### src/rtl/key_event_decoder_if.sv
// Key level inputs and decoded one-cycle event pulses of key_event_decoder.
// The master drives the debounced key levels; the slave drives the event pulses.
interface key_event_decoder_if;
  logic left_flag;
  logic right_flag;
  logic left_press;
  logic right_press;
  logic left_release;
  logic right_release;
  logic left_long;
  logic right_long;
  logic left_rpt;
  logic right_rpt;
  logic both_press;

  modport master (
    output left_flag, right_flag,
    input  left_press, right_press, left_release, right_release,
    input  left_long, right_long, left_rpt, right_rpt, both_press
  );

  modport slave (
    input  left_flag, right_flag,
    output left_press, right_press, left_release, right_release,
    output left_long, right_long, left_rpt, right_rpt, both_press
  );
endinterface

### src/rtl/key_event_decoder.sv
// Two-key event decoder: press/release/long/auto-repeat pulses per key plus a
// two-key combo pulse; a combo locks both keys out of long/repeat until release.
module key_event_fsm #(
  parameter logic [31:0] LONG_CNT   = 32'd50_000_000,
  parameter logic [31:0] REPEAT_CNT = 32'd10_000_000
) (
  input  logic clk_50m,
  input  logic rst_n,
  input  logic flag_i,
  input  logic combo_rise_i,
  output logic press_o,
  output logic release_o,
  output logic long_o,
  output logic rpt_o
);
  typedef enum logic [1:0] {
    ST_IDLE = 2'd0,
    ST_HELD = 2'd1,
    ST_LONG = 2'd2,
    ST_LOCK = 2'd3
  } state_t;

  state_t      state_q, state_d;
  logic [31:0] cnt_q, cnt_d;
  logic        prev_q;
  logic        press_q, press_d;
  logic        release_q, release_d;
  logic        long_q, long_d;
  logic        rpt_q, rpt_d;
  logic        rise_s, fall_s;

  assign rise_s = flag_i & ~prev_q;
  assign fall_s = ~flag_i & prev_q;

  // State, hold counter, edge history and registered pulses
  always_ff @(posedge clk_50m or negedge rst_n) begin
    if (!rst_n) begin
      state_q   <= ST_IDLE;
      cnt_q     <= 32'd0;
      prev_q    <= 1'b0;
      press_q   <= 1'b0;
      release_q <= 1'b0;
      long_q    <= 1'b0;
      rpt_q     <= 1'b0;
    end else begin
      state_q   <= state_d;
      cnt_q     <= cnt_d;
      prev_q    <= flag_i;
      press_q   <= press_d;
      release_q <= release_d;
      long_q    <= long_d;
      rpt_q     <= rpt_d;
    end
  end

  // Next state and pulses; release beats combo, combo beats long/repeat
  always_comb begin
    state_d   = state_q;
    cnt_d     = cnt_q;
    press_d   = 1'b0;
    release_d = 1'b0;
    long_d    = 1'b0;
    rpt_d     = 1'b0;
    case (state_q)
      ST_IDLE: begin
        if (rise_s) begin
          press_d = 1'b1;
          cnt_d   = 32'd0;
          state_d = combo_rise_i ? ST_LOCK : ST_HELD;
        end else begin
          cnt_d   = 32'd0;
          state_d = ST_IDLE;
        end
      end
      ST_HELD: begin
        if (fall_s) begin
          release_d = 1'b1;
          cnt_d     = 32'd0;
          state_d   = ST_IDLE;
        end else if (combo_rise_i) begin
          cnt_d   = 32'd0;
          state_d = ST_LOCK;
        end else if (cnt_q == LONG_CNT - 32'd1) begin
          long_d  = 1'b1;
          cnt_d   = 32'd0;
          state_d = ST_LONG;
        end else begin
          cnt_d = cnt_q + 32'd1;
        end
      end
      ST_LONG: begin
        if (fall_s) begin
          release_d = 1'b1;
          cnt_d     = 32'd0;
          state_d   = ST_IDLE;
        end else if (combo_rise_i) begin
          cnt_d   = 32'd0;
          state_d = ST_LOCK;
        end else if (cnt_q == REPEAT_CNT - 32'd1) begin
          rpt_d = 1'b1;
          cnt_d = 32'd0;
        end else begin
          cnt_d = cnt_q + 32'd1;
        end
      end
      ST_LOCK: begin
        cnt_d = 32'd0;
        if (fall_s) begin
          release_d = 1'b1;
          state_d   = ST_IDLE;
        end else begin
          state_d = ST_LOCK;
        end
      end
      default: begin
        cnt_d   = 32'd0;
        state_d = ST_IDLE;
      end
    endcase
  end

  assign press_o   = press_q;
  assign release_o = release_q;
  assign long_o    = long_q;
  assign rpt_o     = rpt_q;
endmodule

module key_event_decoder #(
  parameter logic [31:0] LONG_CNT   = 32'd50_000_000,
  parameter logic [31:0] REPEAT_CNT = 32'd10_000_000
) (
  input logic          clk_50m,
  input logic          rst_n,
  key_event_decoder_if.slave key_bus
);
  logic combo_s, combo_rise_s;
  logic combo_prev_q, both_press_q;
  logic l_press_s, l_release_s, l_long_s, l_rpt_s;
  logic r_press_s, r_release_s, r_long_s, r_rpt_s;

  assign combo_s      = key_bus.left_flag & key_bus.right_flag;
  assign combo_rise_s = combo_s & ~combo_prev_q;

  // Combo edge history and registered combo pulse
  always_ff @(posedge clk_50m or negedge rst_n) begin
    if (!rst_n) begin
      combo_prev_q <= 1'b0;
      both_press_q <= 1'b0;
    end else begin
      combo_prev_q <= combo_s;
      both_press_q <= combo_rise_s;
    end
  end

  key_event_fsm #(.LONG_CNT(LONG_CNT), .REPEAT_CNT(REPEAT_CNT)) u_left (
    .clk_50m      (clk_50m),
    .rst_n        (rst_n),
    .flag_i       (key_bus.left_flag),
    .combo_rise_i (combo_rise_s),
    .press_o      (l_press_s),
    .release_o    (l_release_s),
    .long_o       (l_long_s),
    .rpt_o        (l_rpt_s)
  );

  key_event_fsm #(.LONG_CNT(LONG_CNT), .REPEAT_CNT(REPEAT_CNT)) u_right (
    .clk_50m      (clk_50m),
    .rst_n        (rst_n),
    .flag_i       (key_bus.right_flag),
    .combo_rise_i (combo_rise_s),
    .press_o      (r_press_s),
    .release_o    (r_release_s),
    .long_o       (r_long_s),
    .rpt_o        (r_rpt_s)
  );

  assign key_bus.left_press    = l_press_s;
  assign key_bus.left_release  = l_release_s;
  assign key_bus.left_long     = l_long_s;
  assign key_bus.left_rpt      = l_rpt_s;
  assign key_bus.right_press   = r_press_s;
  assign key_bus.right_release = r_release_s;
  assign key_bus.right_long    = r_long_s;
  assign key_bus.right_rpt     = r_rpt_s;
  assign key_bus.both_press    = both_press_q;
endmodule

### src/flat_wrapper.sv
// flat-port wrapper written by rule: the top's interface ports become plain ports
module key_event_decoder_flat 
#(
  parameter logic [31:0] LONG_CNT   = 32'd50_000_000,
  parameter logic [31:0] REPEAT_CNT = 32'd10_000_000
)
  (clk_50m, rst_n, key_bus_left_flag, key_bus_right_flag, key_bus_left_press, key_bus_right_press, key_bus_left_release, key_bus_right_release, key_bus_left_long, key_bus_right_long, key_bus_left_rpt, key_bus_right_rpt, key_bus_both_press);
  key_event_decoder_if key_bus_i ();
  input logic clk_50m;
  input logic rst_n;
  input wire logic [$bits(key_bus_i.left_flag)-1:0] key_bus_left_flag;
  input wire logic [$bits(key_bus_i.right_flag)-1:0] key_bus_right_flag;
  output wire logic [$bits(key_bus_i.left_press)-1:0] key_bus_left_press;
  output wire logic [$bits(key_bus_i.right_press)-1:0] key_bus_right_press;
  output wire logic [$bits(key_bus_i.left_release)-1:0] key_bus_left_release;
  output wire logic [$bits(key_bus_i.right_release)-1:0] key_bus_right_release;
  output wire logic [$bits(key_bus_i.left_long)-1:0] key_bus_left_long;
  output wire logic [$bits(key_bus_i.right_long)-1:0] key_bus_right_long;
  output wire logic [$bits(key_bus_i.left_rpt)-1:0] key_bus_left_rpt;
  output wire logic [$bits(key_bus_i.right_rpt)-1:0] key_bus_right_rpt;
  output wire logic [$bits(key_bus_i.both_press)-1:0] key_bus_both_press;
  assign key_bus_i.left_flag = key_bus_left_flag;
  assign key_bus_i.right_flag = key_bus_right_flag;
  assign key_bus_left_press = key_bus_i.left_press;
  assign key_bus_right_press = key_bus_i.right_press;
  assign key_bus_left_release = key_bus_i.left_release;
  assign key_bus_right_release = key_bus_i.right_release;
  assign key_bus_left_long = key_bus_i.left_long;
  assign key_bus_right_long = key_bus_i.right_long;
  assign key_bus_left_rpt = key_bus_i.left_rpt;
  assign key_bus_right_rpt = key_bus_i.right_rpt;
  assign key_bus_both_press = key_bus_i.both_press;
  key_event_decoder #(.LONG_CNT(LONG_CNT), .REPEAT_CNT(REPEAT_CNT)) u_core (.clk_50m(clk_50m), .rst_n(rst_n), .key_bus(key_bus_i));
endmodule
### config.mk
export PLATFORM = ihp-sg13g2
export DESIGN_NAME = key_event_decoder_flat
export DESIGN_NICKNAME = d
export VERILOG_FILES = /design/src/rtl/key_event_decoder_if.sv /design/src/rtl/key_event_decoder.sv /design/src/flat_wrapper.sv
export SDC_FILE = /design/constraint.sdc
export NUM_CORES = 1
export LEC_CHECK = 0
export BUFFER_PORTS_ARGS = -buffer_cell sg13g2_buf_2
export CAP_MARGIN = 20
export CORE_ASPECT_RATIO = 1.75
export CORE_MARGIN = 22
export CORE_UTILIZATION = 40
export DETAILED_ROUTE_END_ITERATION = 6
export GPL_TIMING_DRIVEN = 0
export PLACE_DENSITY = 0.6
export REMOVE_ABC_BUFFERS = 1
export SLEW_MARGIN = 25
export SYNTH_ARGS = -nofsm -noshare
export SYNTH_HDL_FRONTEND = slang
export SYNTH_SLANG_ARGS = --single-unit
### constraint.sdc
create_clock -name clk_50m -period 1.4 [get_ports clk_50m]
set_input_delay 0.07 -clock clk_50m [delete_from_list [all_inputs] [get_ports clk_50m]]
set_output_delay 0.07 -clock clk_50m [all_outputs]
set_load 0.005 [all_outputs]
==> results.json <==
{
  "grt_pass1_wl_um": 19600,
  "finalWirelength_um": 12200,
  "grt_pass1_vias": 3074,
  "fin_crit_sh_pct": 94.1,
  "power_frac_seq_pct": 53.4,
  "powerDensity_nw_per_um2": 712,
  "setup_viol": 0,
  "routedWlPerCell_um": 25.1,
  "hold_path.class": "in2reg",
  "synth_top_cell_by_area": "dfrbpq_1",
  "syn2layout_area_growth_pct": 15.0,
  "hold_viol": 0,
  "cts_made_buffers": 17,
  "drcViolationCount": 0,
  "path_max_fanout": 6,
  "power_w": 0.00614,
  "clkTransAtPathRegs_ps": 30,
  "initialDrtViolationCount": 133,
  "clk_latency_ps": 290,
  "final_common_cell": "dfrbpq_1",
  "dieArea_um2": 33200,
  "relSlewSlack_pct": 88.1,
  "fillers": 1071,
  "arrival_ps": 1490,
  "end_kind": "flop",
  "max_freq_ghz": 0.759,
  "drt-pass1-iter-count": 4,
  "min_period_ps": 1320,
  "worst_path_most_repeated_cell": "and4_1",
  "synth_area_um2": 7500,
  "fin_worst_skew_ps": 4.67,
  "start_util_pct": 40.9,
  "leakage_nw": 652,
  "die_h_um": 225,
  "syn_area_per_cell_um2": 17.5,
  "crit_required_ps": 1570,
  "io_pins": 13,
  "io_buffers": 12,
  "grtUsageTotal_pct": 5.30,
  "synth_cell_type_count": 32,
  "swShare_pct": 17.2,
  "ir_drop_uv": 6040,
  "die_w_um": 147,
  "p_int_w": 0.00509,
  "gp_congestion": 0.463,
  "cts_tree": "built",
  "max-cap-violations": 0,
  "antenna_cells": 0,
  "antenna_found_initial": 0,
  "combinationalPowerShare_pct": 7.2,
  "regArea_um2": 3920,
  "wl_metal3_um": 4210,
  "critical_path.max_stage_delay_ps": 240,
  "critPathLaunchType": "flop",
  "synth_warnings": 1,
  "cts.sinks": 80,
  "row_count": 47,
  "switchingPower_w": 0.00106,
  "drive_gt1_share_pct": 14.7,
  "timing.hold.ws_ps": 220,
  "overflow": 0,
  "htree_num_levels": 4,
  "p_clk_share_pct": 39.4,
  "drv_slew": 0,
  "fin_nets": 490,
  "netlist_instances": 428,
  "wl_metal2_um": 7710,
  "yosysTopAreaCellShare_pct": 52.3,
  "multi_input_area_um2": 3290,
  "seq_area_frac_synth_pct": 52.3,
  "worst_pin_slew_ps": 298,
  "taps": 0,
  "rsz0062_at_grt": "true",
  "vias": 3105,
  "max-clock-path-buffers": 2,
  "layout_common_cells": "78 x dfrbpq_1, 74 x nor2_1, 43 x xor2_1, 31 x buf_1, 28 x nand3_1",
  "synth_area_leaders": "dfrbpq_1 52%, xor2_1 8.3%, nor2_1 7.4%",
  "antenna_left": 0,
  "synthFlopType": "dfrbpq_1",
  "grt_start_max_net_pins": 17,
  "hpwlAfterDp_um": 8880,
  "violations": "max-fanout violations",
  "slowest_stage": "and4_1",
  "metal4_length_um": 238,
  "routed_via_density": 6.42,
  "status": "finished with violations",
  "synth-seq-cells": 80,
  "drv_fanout": 1,
  "path_cells": "and4_1 > and4_1 > nand4_1 > a22oi_1 > buf_8 > nor2_1",
  "core-area_um2": 18300,
  "crit_type": "reg2reg",
  "final_util_pct": 47.0,
  "cts-root-buf": "buf_8"
}
-- cell type report --
type / instances / share of cell area, %
clock buffers: 17 / 8.69
inverters: 9 / 0.589
multi-input cells: 312 / 38.1
flip-flops and latches: 80 / 45.5
repair buffers: 66 / 7.11
-- repair_timing --
action / 4_1_cts / 5_1_grt
hold buffers: 4 / 0
resized for setup: 6 / 12
endpoints found under the hold margin: 8 / 0
cloned: 0 / 0
setup buffers: 16 / 10
endpoints found under the setup margin: 52 / 45
pin swaps: 9 / 9
-- power by group through the flow --
stage	sequential [W]	combinational [W]	clock (W)
after floorplan	0.00329	0.000232	0
after global placement	0.00330	0.000350	0
after detailed placement	0.00330	0.000391	0
after CTS	0.00327	0.000446	0.00246
after global routing	0.00329	0.000503	0.00256
final	0.00328	0.000445	0.00242
-- cells in the mapped netlist, types with 6 or more instances --
cell / n
nand3_1: 28
xnor2_1: 19
a21oi_1: 7
and2_1: 7
nand4_1: 26
inv_1: 8
nor4_1: 14
buf_2: 10
nor2b_1: 11
nor2_1: 76
and4_1: 6
xor2_1: 43
nand2_1: 24
buf_1: 9
o21ai_1: 6
nor3_1: 11
dfrbpq_1: 80
nand2b_1: 8
-- sequential cells by signal, summed over array words and instances (netlist names) --
name and count:
u_core.combo_prev_q 1, u_core.key_bus.both_press 1, u_core.u_left.cnt_q 32, u_core.u_left.long_o 1
u_core.u_left.press_o 1, u_core.u_left.prev_q 1, u_core.u_left.release_o 1, u_core.u_left.rpt_o 1
u_core.u_left.state_q 2, u_core.u_right.cnt_q 32, u_core.u_right.long_o 1, u_core.u_right.press_o 1
u_core.u_right.prev_q 1, u_core.u_right.release_o 1, u_core.u_right.rpt_o 1, u_core.u_right.state_q 2
-- per-layer routing --
| layer | vias up | track usage [%] | share of wire (%) |
|---|---|---|---|
| Metal1 | 1635 | - | - |
| Metal3 | 43 | 6.63 | 35 |
| Metal4 | 0 | 0 | 2.0 |
| Metal2 | 1427 | 15.6 | 63 |
| Metal5 | - | 0 | 0 |
-- worst paths after layout --
path	end	slack, ps	from	cells after the start
worst max-delay path	u_core.u_left.cnt_q[7]	80	u_core.u_left.cnt_q[1]	6
worst min register to register	u_core.u_right.press_o	260	u_core.u_right.state_q[1]	1
max in group asynchronous	u_core.u_left.cnt_q[13]	750	rst_n	4
worst max register to register	u_core.u_left.cnt_q[7]	80	u_core.u_left.cnt_q[1]	6
min in group asynchronous	u_core.u_right.cnt_q[22]	280	rst_n	3
worst min-delay path	u_core.u_left.state_q[0]	220	key_bus_left_flag	6
-- stage by stage --
step / TNS (ps) / setup WS [ps] / cell area (um^2) / instances
3_5_place_dp: -8220 / -400 / 7480 / 437
2_1_floorplan: 0 / 33.7 / 7200 / 401
3_3_place_gp: -11870 / -348 / 7310 / 413
6_report: 0 / 83.0 / 8620 / 484
4_1_cts: 0 / 11.6 / 8490 / 474
5_1_grt: -11.6 / -8.45 / 8620 / 484
-- cells by family after synthesis --
family,Yosys count,share of synthesized area [%]
AND/OR/NAND/NOR,232,28.6
XOR/XNOR,62,12.0
buffers and inverters,36,4.67
flip-flops,80,52.3
AO/OA/AOI/OAI,18,2.42
-- worst max-delay path: cells and delay by family (launching register included) --
family	cells	cell delay, ps
and+or+nand+nor	4	680
DFF	1	230
AOI/OAI and AO/OA	1	170
buffers and inverters	1	120
Power figures use the tool's default switching activity.
